$ cat src/rtl/hc_adder_pkg.sv
// Shared definitions for the Han-Carlson adder post-processing stage.
package hc_adder_pkg;

    // Default operand width of the adder datapath.
    localparam int DEFAULT_WIDTH = 16;

    // Occupancy of the two-entry skid buffer.
    typedef enum logic [1:0] {
        EMPTY = 2'd0,
        ONE   = 2'd1,
        FULL  = 2'd2
    } skid_state_t;

    // Status flags carried with every sum.
    typedef struct packed {
        logic cout;
        logic ovf;
        logic zero;
    } hc_flags_t;

    // Builds the flag record from the prefix-tree carries and the finished sum.
    function automatic hc_flags_t make_flags(input logic carry_msb_out,
                                             input logic carry_msb_in,
                                             input logic sum_is_zero);
        hc_flags_t f;
        f.cout = carry_msb_out;
        f.ovf  = carry_msb_out ^ carry_msb_in;
        f.zero = sum_is_zero;
        return f;
    endfunction

endpackage

$ cat src/rtl/hc_skid_buffer.sv
// Generic two-entry valid/ready skid register with a registered in_ready.
module hc_skid_buffer
    import hc_adder_pkg::*;
#(
    parameter int W = 8
) (
    input  logic         clk,
    input  logic         rst,
    input  logic         in_valid,
    output logic         in_ready,
    input  logic [W-1:0] in_data,
    output logic         out_valid,
    input  logic         out_ready,
    output logic [W-1:0] out_data
);

    skid_state_t  state;
    skid_state_t  next_state;
    logic [W-1:0] m_data;
    logic [W-1:0] s_data;
    logic         ready_q;
    logic         acc;
    logic         pop;
    logic         load_m;
    logic         load_s;
    logic         move_s;

    // State register; ready_q mirrors "next state is not FULL" so in_ready is a flop.
    always_ff @(posedge clk) begin
        if (rst) begin
            state   <= EMPTY;
            ready_q <= 1'b1;
        end else begin
            state   <= next_state;
            ready_q <= (next_state != FULL);
        end
    end

    // Main and skid data registers; a record always moves as one word.
    always_ff @(posedge clk) begin
        if (rst) begin
            m_data <= '0;
            s_data <= '0;
        end else begin
            if (load_m) begin
                m_data <= in_data;
            end else if (move_s) begin
                m_data <= s_data;
            end
            if (load_s) begin
                s_data <= in_data;
            end
        end
    end

    // Next-state and register-load decisions from the two handshakes.
    always_comb begin
        next_state = state;
        load_m     = 1'b0;
        load_s     = 1'b0;
        move_s     = 1'b0;
        acc        = in_valid & in_ready;
        pop        = out_valid & out_ready;
        case (state)
            EMPTY: begin
                if (acc) begin
                    load_m     = 1'b1;
                    next_state = ONE;
                end
            end
            ONE: begin
                if (acc && pop) begin
                    load_m = 1'b1;
                end else if (acc) begin
                    load_s     = 1'b1;
                    next_state = FULL;
                end else if (pop) begin
                    next_state = EMPTY;
                end
            end
            FULL: begin
                if (pop) begin
                    move_s     = 1'b1;
                    next_state = ONE;
                end
            end
            default: begin
                next_state = EMPTY;
            end
        endcase
    end

    // Outputs: ready is held low during reset, M always drives the data.
    always_comb begin
        in_ready  = ready_q & ~rst;
        out_valid = (state != EMPTY);
        out_data  = m_data;
    end

endmodule

$ cat src/rtl/hc_sum_stage.sv
// Sum and flag generation after the Han-Carlson prefix tree, registered
// behind a skid buffer so the stage keeps full throughput.
module hc_sum_stage
    import hc_adder_pkg::*;
#(
    parameter int WIDTH = DEFAULT_WIDTH
) (
    input  logic             clk,
    input  logic             rst,
    input  logic             in_valid,
    output logic             in_ready,
    input  logic [WIDTH-1:0] in_p,
    input  logic [WIDTH-1:0] in_gc,
    input  logic             in_cin,
    output logic             out_valid,
    input  logic             out_ready,
    output logic [WIDTH-1:0] out_sum,
    output logic             out_cout,
    output logic             out_ovf,
    output logic             out_zero
);

    typedef struct packed {
        logic [WIDTH-1:0] sum;
        hc_flags_t        flags;
    } result_t;

    result_t in_rec;
    result_t out_rec;

    // Carry into bit i is the group generate of bit i-1, cin for bit 0.
    always_comb begin
        in_rec.sum   = in_p ^ {in_gc[WIDTH-2:0], in_cin};
        in_rec.flags = make_flags(in_gc[WIDTH-1], in_gc[WIDTH-2], ~|in_rec.sum);
    end

    hc_skid_buffer #(
        .W($bits(result_t))
    ) u_skid (
        .clk      (clk),
        .rst      (rst),
        .in_valid (in_valid),
        .in_ready (in_ready),
        .in_data  (in_rec),
        .out_valid(out_valid),
        .out_ready(out_ready),
        .out_data (out_rec)
    );

    // Unpack the registered record onto the output fields.
    always_comb begin
        out_sum  = out_rec.sum;
        out_cout = out_rec.flags.cout;
        out_ovf  = out_rec.flags.ovf;
        out_zero = out_rec.flags.zero;
    end

endmodule

$ cat config.mk
export PLATFORM = ihp-sg13g2
export DESIGN_NAME = hc_sum_stage
export DESIGN_NICKNAME = d
export VERILOG_FILES = /design/src/rtl/hc_adder_pkg.sv /design/src/rtl/hc_skid_buffer.sv /design/src/rtl/hc_sum_stage.sv
export SDC_FILE = /design/constraint.sdc
export NUM_CORES = 1
export LEC_CHECK = 0
export ABC_AREA = 1
export BUFFER_PORTS_ARGS = -buffer_cell sg13g2_buf_2
export CORE_MARGIN = 18
export CORE_UTILIZATION = 50
export CTS_BUF_LIST = sg13g2_buf_8 sg13g2_buf_16
export CTS_CLUSTER_SIZE = 8
export DETAILED_ROUTE_END_ITERATION = 16
export PLACE_DENSITY = 0.76
export SYNTH_ARGS = -nofsm -noshare
export SYNTH_HDL_FRONTEND = slang
export SYNTH_SLANG_ARGS = --single-unit
$ cat constraint.sdc
create_clock -name clk -period 1.4 [get_ports clk]
set_input_delay 0.14 -clock clk [delete_from_list [all_inputs] [get_ports clk]]
set_output_delay 0.14 -clock clk [all_outputs]
set_load 0.01 [all_outputs]
* Word-level counts from Yosys, hierarchy flattened *
Index checks and enable logic that the tools add are counted.

cells by class
  $add $sub $neg = 0
  $mul = 0
  divide/modulo/power cells = 0
  order comparisons = 0
  equal/unequal tests = 3
  shift-type cells = 0
  mux-type cells = 15
  bitwise logic cells = 6
  reductions and logical operators = 6

operator list
  operator                                              number
  two-way mux 19 bit                                    2
  OR reduction 16 bit                                   1
  XOR 16 bit                                            1
  two-way mux 2 bit                                     5
  two-way mux 1 bit                                     6
  case mux 2 bit (3 select lines)                       1
  nonzero test 2 bit                                    2
  bitwise AND 1 bit                                     3
  equality test 2 x 1 -> 1 bit (second input constant)  1
  equality test 2 bit (second input constant)           1
  zero test 2 bit                                       1
  != test 2 bit (second input constant)                 1
  case mux 1 bit (2 select lines)                       1
  logical AND 1 bit                                     1
  zero test 1 bit                                       1
  inverter 1 bit                                        1
  XOR 1 bit                                             1

storage, ports and cells
  register bits = 41
  latch bits = 0
  bits in writable memories = 0
  memory bits (read-only) = 0
  bits of input ports = 37
  output and inout port bits = 21
  word-level logic and storage cells = 34
  memories kept = 0

* Longest topological paths before layout *
Gate-level depths: netlist of the first run.

  word-level depth = 7
  mapped depth = 9

* Cells and area by module *
From an unflattened synthesis of the first run, not the netlist that was laid out.

unflattened totals
  cell total of the unflattened synthesis = 300
  area, all modules = 4184.0 um2

by module, submodules not included
  module          times used  cells an instance  area each (um2)
  hc_skid_buffer  1           252                3741.3
  hc_sum_stage    1           48                 442.7

* Least setup slack after synthesis of the first run *
Ideal clock, no wire load.

  path kind = register to register
  from = register u_skid.ready_q
  to = register u_skid.m_data[4] (netlist: u_skid.out_data[4])
  setup time = 0.121 ns
  arrival = 0.858 ns
  data required time = 1.279 ns
  path slack = 0.420 ns
  stages on the path, launching flop included = 6
  path buffers = 1
  period minus slack after synthesis = 0.980 ns
  cells stage by stage = dfrbpq_1 > nand3_1 > nor3_2 > buf_8 > a21o_1 > a21oi_2

on the way
  word-level cells in the longest chain between the ends = 6
  elaborated cells between the ends (all ways) = 8
  classes of those cells = mux (4); bitwise (2); reduce/logical (2)

ends and longest elaborated chain
  element                                                   RTL line              text
  start: declaration                                        hc_skid_buffer.sv:21  logic ready_q;
  start signal: assignment                                  hc_skid_buffer.sv:35  ready_q <= (next_state != FULL);
  bitwise AND 1 bit *                                       hc_skid_buffer.sv:95  in_ready = ready_q & ~rst;
  bitwise AND 1 bit *                                       hc_skid_buffer.sv:62  acc = in_valid & in_ready;
  logical AND 1 bit                                         hc_skid_buffer.sv:72  if (acc && pop) begin
  two-way mux 1 bit                                         hc_skid_buffer.sv:72
  case mux 1 bit (2 select lines) *                         hc_skid_buffer.sv:64  case (state)
  two-way mux 19 bit or nonzero test 2 bit (tied branches)  -
  end signal: assignment                                    hc_skid_buffer.sv:46  m_data <= in_data;
  end signal: assignment                                    hc_skid_buffer.sv:48  m_data <= s_data;
  end: declaration                                          hc_skid_buffer.sv:19  logic [W-1:0] m_data;

Every way passes the cells marked *; elsewhere a longest branch is shown, timed or not.
A chain may end at the register's enable or synchronous reset.

* Worst setup path in the final report of the first run *
  from = register u_skid.state[0]
  to = register u_skid.s_data[10]

on the way
  word-level cells in the longest chain between the ends = 5
  elaborated cells between the ends (all ways) = 6
  classes of those cells = eq/ne (1); mux (2); bitwise (1); reduce/logical (2)

ends and longest elaborated chain
  element                   RTL line              text
  start: declaration        hc_skid_buffer.sv:17  skid_state_t state;
  start signal: assignment  hc_skid_buffer.sv:34  state <= next_state;
  nonzero test 2 bit        hc_skid_buffer.sv:96  out_valid = (state != EMPTY);
  bitwise AND 1 bit         hc_skid_buffer.sv:63  pop = out_valid & out_ready;
  logical AND 1 bit         hc_skid_buffer.sv:72
  two-way mux 1 bit         hc_skid_buffer.sv:72
  two-way mux 1 bit *       hc_skid_buffer.sv:64
  end signal: assignment    hc_skid_buffer.sv:51  s_data <= in_data;
  end: declaration          hc_skid_buffer.sv:20  logic [W-1:0] s_data;

Marks and branches as above.

==> results.md, run 1 <==
- WP data required: 1450 ps
- Chip height: ~120 um
- Fin worst setup slack: 267 ps
- FF+latch count, synth: 41
- Vias per cell: 5.05
- Clock root cell: buf_8
- FP Rows: 23
- Crit path capture type: flop
- Total gr overflow: 0
- Critical-path maximum fanout: 8
- Compound-Gate Fraction of Synth Area: 0.239
- Setup Buffers After CTS: 0
- Area contributors post-synth: dfrbpq_1, a21oi_1, o21ai_1
- Max-fanout violation count: 0
- Worst slew margin: 0.899
- Initial antenna violation count: 0
- Mean Syn Cell Area: ~16 um^2
- CP Launch Type: flop
- Mux cell area share after synthesis: 0
- Yosys warnings: 1
- Clock transition at path regs: about 30 ps
- First-pass GRT wire length: 11.7 mm
- Sequential Area: 2010 um^2
- Leakage power: 189 nW
- Synth top cells by count: a21oi_1, dfrbpq_1, inv_1
- Largest net degree at the start of global routing: 9
- Worst-Margin Slew: 254 ps
- Seq/Total Area, Yosys: 0.509
- Highest Clock Rate: 883 MHz
- Area delta synth->final: 27.0%
- Post-cts sizing count: 0
- WHS: 197 ps
- Clk Latency, worst-skew pair: 170 ps
- Clock Path Buffers: 2
- CP top delay family: buffers and inverters
- Vias in the first global route: 1942
- Clock group share of total power: 0.296
- CP cell instances: inv_1, nor3_1, nand2_1, buf_1, buf_1, o21ai_1, a21oi_1
- Footprint of the multi-input gates: 1570 um^2
- Min Clock Period, post-route: 1130 ps
- N_diodes: 0
- RSZ-0062 raised after global routing: false
- CP bufs+invs: 3
- Port buffer count: 57
- Worst ir drop on vdd: around 4.2 mV
- Final-report setup violation count: 0
- Clock buffers created by TritonCTS: 9
- Cell variety after synth: 22
- Post-Syn Area: 3950 um^2
- Final hold vios: 0
- Simple-Gate Fraction of Synth Area: 0.0975
- Final nets: 401
- Fill cells: around 420
- CTS Sinks: 41
- Post-synthesis xor/xnor area fraction: 0.0625
- Internal Pwr Total: roughly 2.2 mW
- Well Taps: 0
- Dpl ws: 249 ps
- Crit-path max cell delay: 180 ps
- Die ar.: 15600 um^2
- DRT antenna net count: 0
- Slew Limit Fails: 0
- Final period utilization: 0.809
- Post-route DRC: 0
- Critical path's slowest cell: dfrbpq_1
- Mapped Cells: 250
- Sum of negative setup slack: 0 ps
- Register share of total power: 0.613
- Gr usage total: 0.0683
- Psw: 470 uW
- Synth top area share: 0.509
- Sw Ratio: 0.174
- # hold bufs at CTS: 0
- DR WL/cell: 20.0 um
- Pwr per Cell Area: 540 nW/um^2
- Detailed Place HPWL: 6.12 mm
- Skew final: between 2 and 2.5 ps
- Most frequent cell after synthesis: a21oi_1
- Initial Util: 0.514
- Critical Path AT: 1180 ps
- GPL Wtd Cong: 0.506
- Comb power frac: 0.091
- I/O pin count: 58
- Most used cell along the critical path: buf_1
- Main synth FF type: dfrbpq_1
- Crit Path Class: reg2reg
- Max_cap viols: 0
- Worst min-delay path category: in2reg
- Drt pass-1 iters: 4
- Floorplan core area: ~7700 um^2
- CTS tree: built
- Detailed Route WL: 7.39 mm
- Main combinational cell family by area after synthesis: compound AO/OA/AOI/OAI gates
- Die X: roughly 120 um
- CTS H-tree depth: 3
- Yosys top cell by area: dfrbpq_1
- Initial DRC count: 142
- Share of layout cells above drive strength 1: 0.238
- Status: complete, no violations
- DR vias: 1863
-- kinds of logic (layout without fill, tap and decap cells) --
| logic type | after synthesis | in the layout |
|---|---|---|
| other | 1 | 41 |
| AND/OR/NAND/NOR | 49 | 49 |
| buffers and inverters | 48 | 127 |
| AO/OA/AOI/OAI | 94 | 94 |
| flip-flops | 41 | 41 |
| XOR/XNOR | 17 | 17 |
-- sequential cells by signal, summed over array words and instances, names as in the netlist --
signal	count
u_skid.out_data	19
u_skid.state	2
u_skid.ready_q	1
u_skid.s_data	19
-- layout make-up --
type,instances,area share
Sequential cell,41,0.401
Multi-Input combinational cell,160,0.314
Timing Repair Buffer,76,0.135
Tie cell,41,0.0594
Clock buffer,9,0.0423
Inverter,35,0.0413
Clock inverter,7,0.00760
-- metrics by stage --
step	total power [mW]	utilization	std cells	area [um^2]
global route	2.81	0.653	369	5010
global placement	1.91	0.620	353	4760
CTS	2.72	0.653	369	5010
detailed placement	1.92	0.620	353	4760
finish	2.71	0.653	369	5010
floorplan	1.82	-	290	4240
-- routing by layer --
| layer | GRT usage | routed length [um] |
|---|---|---|
| Metal2 | 0.187 | 4310 |
| Metal3 | 0.0979 | 3010 |
| Metal4 | 0 | 71 |
| Metal5 | 0 | 0 |
-- power groups by stage --
stage | combinational, mW | sequential, mW | clock (mW)
CTS | 0.247 | 1.66 | 0.816
global placement | 0.243 | 1.67 | 0
floorplan | 0.141 | 1.68 | 0
global route | 0.278 | 1.66 | 0.867
detailed placement | 0.246 | 1.67 | 0
finish | 0.246 | 1.66 | 0.801
-- worst reg2reg max path, stage by stage, from the launching register on --
cell,delay [ps]
dfrbpq_1,180
inv_1,50
nor3_1,140
nand2_1,130
buf_1,150
buf_1,170
o21ai_1,130
a21oi_1,50
-- placed cells by master (no fill, tap or decap) --
| master | Yosys | layout |
|---|---|---|
| nand2_2 | 1 | 1 |
| a21oi_1 | 44 | 44 |
| inv_4 | 3 | 3 |
| tiehi | 1 | 41 |
| buf_2 | 3 | 59 |
| buf_8 | 3 | 10 |
| a21oi_2 | 13 | 13 |
| dfrbpq_1 | 41 | 41 |
| nor2b_1 | 5 | 5 |
| a21o_1 | 5 | 5 |
| nor2_1 | 8 | 8 |
| xor2_1 | 1 | 1 |
| nor2_2 | 1 | 1 |
| nor3_1 | 1 | 1 |
| xnor2_1 | 16 | 16 |
| nand3_1 | 1 | 1 |
| nor3_2 | 1 | 1 |
| nand2_1 | 31 | 31 |
| o21ai_1 | 31 | 31 |
| a22oi_1 | 1 | 1 |
| inv_1 | 32 | 39 |
| buf_1 | 7 | 16 |
-- final timing paths --
check / startpoint / to / slack (ps) / cells after the start
min: rst / u_skid.s_data[4] / 200 / 4
max reg2reg: u_skid.state[0] / u_skid.s_data[10] / 270 / 7
min reg2reg: u_skid.s_data[5] / u_skid.s_data[5] / 290 / 2
max: u_skid.state[0] / u_skid.s_data[10] / 270 / 7
No activity file was read; power rests on OpenSTA's default activity.
==> inputs of run 2 (changes only) <==
--- a/config.mk
+++ b/config.mk
@@ -8,11 +8,11 @@
 export ABC_AREA = 1
 export BUFFER_PORTS_ARGS = -buffer_cell sg13g2_buf_2
 export CORE_MARGIN = 18
-export CORE_UTILIZATION = 50
+export CORE_UTILIZATION = 49
 export CTS_BUF_LIST = sg13g2_buf_8 sg13g2_buf_16
 export CTS_CLUSTER_SIZE = 8
 export DETAILED_ROUTE_END_ITERATION = 16
-export PLACE_DENSITY = 0.76
+export PLACE_DENSITY = 0.78
 export SYNTH_ARGS = -nofsm -noshare
 export SYNTH_HDL_FRONTEND = slang
 export SYNTH_SLANG_ARGS = --single-unit
==> constraint.sdc (replaced) <==
create_clock -name clk -period 1 [get_ports clk]
set_input_delay 0.1 -clock clk [delete_from_list [all_inputs] [get_ports clk]]
set_output_delay 0.1 -clock clk [all_outputs]
set_load 0.01 [all_outputs]
==> results.md, run 2 (synthesis results as in run 1) <==
- Status: finished with violations
- Failing checks: negative setup slack
- Die ar.: roughly 16000 um^2
- DR WL/cell: between 20 and 25 um
- Metal3 WL: roughly 3.4 mm
- Detailed Place HPWL: approximately 6.3 mm
- GPL Wtd Cong: 0.522
- CP Launch Type: flop
- Largest net degree at the start of global routing: 9
- Drt pass-1 iters: 4
- Worst-Margin Slew: a little over 200 ps
- Dpl ws: -49.4 ps
- Gr usage total: 0.0724
- Detailed Route WL: 8.25 mm
- CTS tree: built
- Leakage power: 186 nW
- Vias per cell: 5.08
- Worst slew margin: 0.918
- Initial Util: 0.508
- Pwr per Cell Area: 711 nW/um^2
- Die X: 126 um
- Critical Path AT: 1140 ps
- Initial antenna violation count: 0
- Total gr overflow: 0
- Commonest non-fill, non-tap cell in the layout: buf_2
- I/O pin count: 58
- Area delta synth->final: 37.6%
- Worst ir drop on vdd: 16.0 mV
- Share of layout cells above drive strength 1: 0.281
- Chip height: 126 um
- Crit path capture type: flop
- Vias in the first global route: 2029
- Internal Pwr Total: 3.17 mW
- FF-to-FF End: u_skid.out_data[2]
- Clock buffers created by TritonCTS: 9
- Final period utilization: 1.10
- Most frequent cells in the layout: buf_2, a21oi_1, tiehi, dfrbpq_1, inv_1
- RSZ-0062 raised after global routing: true
- CTS Sinks: 41
- Floorplan core area: around 7800 um^2
- DR vias: 2020
- Worst min-delay path category: in2reg
- Skew final: 2.77 ps
- Detail Route Metal4 WL: 215 um
- Final-report setup violation count: 25
- R2R setup slack: -100 ps
- Clock transition at path regs: 30 ps
- Slew Limit Fails: 0
- Reg2reg start: u_skid.ready_q
- FP Rows: 23
- DRT antenna net count: 0
- Psw: between 600 and 700 uW
- Sw Ratio: 0.180
- Well Taps: 0
- Final hold vios: 0
- Fin worst setup slack: -101 ps
- First-pass GRT wire length: 12.5 mm
- Port buffer count: 57
- CTS H-tree depth: 3
- Critical Path Start: u_skid.ready_q
- Clock group share of total power: 0.294
- Post-route DRC: 0
- Critical-path maximum fanout: 7
- Final nets: 430
- WL Metal2: around 4.6 mm
- Min Clock Period, post-route: around 1100 ps
- Clk Latency, worst-skew pair: 170 ps
- Total power: ~3.9 mW
- Initial DRC count: 86
- Reg2Reg Depth: 8
- Register share of total power: 0.601
- WP data required: between 1000 and 1500 ps
- Clock Path Buffers: 2
- Max-fanout violation count: 0
- Highest Clock Rate: a little over 900 MHz
- Comb power frac: 0.105
- N_diodes: 0
- Max_cap viols: 0
- Worst setup path endpoint: u_skid.out_data[2]
- Clock root cell: buf_8
- Crit Path Class: reg2reg
- Fill cells: 366
run 2: changes by cell type in the layout (fill, tap and decap cells not counted), moves of 2 or more:
cell,before,now
buf_2,59,63
buf_1,16,29
nor2_1,8,6
nor2_2,1,3
buf_4,0,4
buf_8,10,18
run 2: power groups by stage:
| stage | registers, mW | clock network, mW | logic (mW) |
|---|---|---|---|
| after global routing | 2.33 | 1.24 | 0.446 |
| after detailed placement | 2.34 | 0 | 0.359 |
| final | 2.32 | 1.14 | 0.404 |
| after CTS | 2.32 | 1.15 | 0.382 |
| after global placement | 2.34 | 0 | 0.352 |
| after floorplan | 2.35 | 0 | 0.197 |
run 2: worst min-delay path by stage:
stage,from,endpoint,slack [ps],cells after the start
floorplan,in_gc[15],u_skid.s_data[2],240,2
CTS,rst,u_skid.s_data[4],120,4
global route,rst,u_skid.s_data[4],130,4
global placement,u_skid.s_data[1],u_skid.s_data[1],280,2
detailed placement,u_skid.s_data[7],u_skid.s_data[7],280,2
finish,rst,u_skid.s_data[4],150,4
run 2: worst max-delay path, cell delays in order, from the launching register on:
cell	delay (ps)
dfrbpq_1	190
nand3_1	140
buf_1	110
nor3_2	120
buf_8	120
buf_8	80
buf_8	70
a22oi_1	50
a21oi_1	100
run 2: metal layers:
layer	share of wire	GRT usage
Metal5	0	0
Metal4	0.026	0
Metal3	0.42	0.110
Metal2	0.56	0.190
run 2: layout make-up:
cell class                 count  area [um^2]  area share
clock buffer                   9          212      0.0391
timing repair buffer         105         1050       0.194
sequential                    41         2010       0.370
tie                           41          298      0.0548
inverter                      35          216      0.0398
clock inverter                 7         38.1     0.00702
multi-input combinational    160         1600       0.295
run 2: what timing repair did:
| action | 4_1_cts | 5_1_grt |
|---|---|---|
| resized for setup | 7 | 14 |
| pin swaps | 4 | 9 |
| hold buffers | 0 | 0 |
| endpoints found under the hold margin | 0 | 0 |
| setup buffers | 10 | 11 |
| endpoints found under the setup margin | 4 | 35 |
run 2: stage by stage:
stage	utilization	hold WS [ps]	instances	setup TNS (ps)	instance area, um^2
finish	0.699	147	398	-912	5430
floorplan	-	241	290	0	4240
global placement	0.631	275	362	0	4900
CTS	0.680	117	388	-32.2	5280
detailed placement	0.631	278	362	-50.1	4900
global route	0.699	131	398	-3000	5430
==> inputs of run 3 (changes only) <==
--- a/config.mk
+++ b/config.mk
@@ -8,11 +8,11 @@
 export ABC_AREA = 1
 export BUFFER_PORTS_ARGS = -buffer_cell sg13g2_buf_2
 export CORE_MARGIN = 18
-export CORE_UTILIZATION = 49
+export CORE_UTILIZATION = 50
 export CTS_BUF_LIST = sg13g2_buf_8 sg13g2_buf_16
 export CTS_CLUSTER_SIZE = 8
 export DETAILED_ROUTE_END_ITERATION = 16
-export PLACE_DENSITY = 0.78
+export PLACE_DENSITY = 0.76
 export SYNTH_ARGS = -nofsm -noshare
 export SYNTH_HDL_FRONTEND = slang
 export SYNTH_SLANG_ARGS = --single-unit
==> constraint.sdc (replaced) <==
create_clock -name clk -period 1.23 [get_ports clk]
set_input_delay 0.123 -clock clk [delete_from_list [all_inputs] [get_ports clk]]
set_output_delay 0.123 -clock clk [all_outputs]
set_load 0.01 [all_outputs]
==> results.md, run 3 (synthesis results as in run 1) <==
- Post-DP Area: 4810 um^2
- Post-route DRC: 0
- Clk Latency, worst-skew pair: approximately 170 ps
- Worst min-delay path category: in2reg
- Slew Limit Fails: 0
- DR WL/cell: around 20 um
- Reg2Reg Depth: 5
- CTS H-tree depth: 3
- Total power: ~3.1 mW
- Fin worst setup slack: 107 ps
- Clock buffers created by TritonCTS: 9
- N_diodes: 0
- DR vias: 1864
- Largest net degree at the start of global routing: 9
- Share of layout cells above drive strength 1: 0.236
- Sum of negative setup slack: 0 ps
- FP Rows: 23
- Post-cts sizing count: 0
- Fill cells: 430
- Die X: about 120 um
- First-pass GRT wire length: 12.1 mm
- CTS tree: built
- Detail Route Metal4 WL: roughly 110 um
- Final-report setup violation count: 0
- Max-fanout violation count: 0
- GPL Wtd Cong: 0.510
- Most frequent cells in the layout: buf_2, a21oi_1, dfrbpq_1, tiehi, inv_1
- Total gr overflow: 0
- Vias in the first global route: roughly 2000
- Worst-Margin Slew: 279 ps
- Chip height: between 100 and 150 um
- # hold bufs at CTS: 0
- Gr usage total: 0.0702
- Crit Path Class: reg2reg
- Commonest non-fill, non-tap cell in the layout: buf_2
- Leakage power: between 150 and 200 nW
- RSZ-0062 raised after global routing: false
- Initial DRC count: 74
- Initial antenna violation count: 0
- CTS Sinks: 41
- CP Launch Type: flop
- I/O pin count: 58
- DRT antenna net count: 0
- Worst ir drop on vdd: 7.03 mV
- Metal3 WL: between 3 and 4 mm
- Vias per cell: between 4 and 5
- Port buffer count: 57
- Clock transition at path regs: 30 ps
- WP data required: 1280 ps
- Final period utilization: 0.913
- Final hold vios: 0
- Pwr per Cell Area: roughly 600 nW/um^2
- Setup Buffers After CTS: 0
- Max_cap viols: 0
- Highest Clock Rate: 890 MHz
- Area delta synth->final: 28.1%
- Skew final: 1.18 ps
- Fin area: just over 5000 um^2
- Drt pass-1 iters: 4
- Clock Path Buffers: 2
- Floorplan core area: 7680 um^2
- Dpl ws: 35.6 ps
- Initial Util: 0.514
- WL Metal2: 4.42 mm
- Crit path capture type: flop
- Critical-path maximum fanout: 8
- Critical Path AT: 1170 ps
- Detailed Route WL: 7.61 mm
- Well Taps: 0
- Worst slew margin: 0.889
- Status: complete, no violations
- Die ar.: 15600 um^2
- Final nets: 405
- Clock root cell: buf_8
- Detailed Place HPWL: 6.12 mm
- Min Clock Period, post-route: 1120 ps
- Hold Path Stages: 2
-- run 3: cell count changes in the layout (fill, tap and decap cells not counted), sizes merged --
cell  change
buf      -25
-- run 3: stage by stage --
stage / instances / util / hold slack (ps)
floorplan: 290 / - / 264
global placement: 357 / 0.626 / 276
detailed placement: 357 / 0.626 / 280
CTS: 373 / 0.659 / 130
global route: 373 / 0.659 / 131
finish: 373 / 0.659 / 137
-- run 3: power breakdown --
group	switching [mW]	internal (mW)
Combinational	0.161	0.125
Sequential	0.0190	1.87
Clock	0.357	0.554
Total	0.537	2.55
-- run 3: area by class of cell --
type,count,area [um^2],share of cell area
inverter,35,207,0.0409
clock inverter,7,38.1,0.00753
timing repair buffer,80,719,0.142
clock buffer,9,212,0.0420
tie,41,298,0.0588
sequential,41,2010,0.397
multi-input combinational,160,1570,0.311
-- run 3: critical path, stage by stage (launching register included) --
cell	delay (ps)
dfrbpq_1	190
nand3_1	140
nor3_2	260
buf_1	220
a21o_1	150
a21oi_1	40
-- run 3: layer usage --
| layer | up-vias | share of wire | GRT usage |
|---|---|---|---|
| Metal1 | 1041 | - | - |
| Metal2 | 806 | 0.58 | 0.193 |
| Metal3 | 17 | 0.40 | 0.0999 |
| Metal4 | 0 | 0.015 | 0 |
| Metal5 | - | 0 | 0 |
-- run 3: final timing paths --
| check | end | from | slack [ps] |
|---|---|---|---|
| worst max-delay path | u_skid.out_data[15] | u_skid.ready_q | 110 |
| worst min-delay path | u_skid.state[0] | rst | 140 |
| worst max register to register | u_skid.out_data[15] | u_skid.ready_q | 110 |
| worst min register to register | u_skid.s_data[9] | u_skid.s_data[9] | 290 |
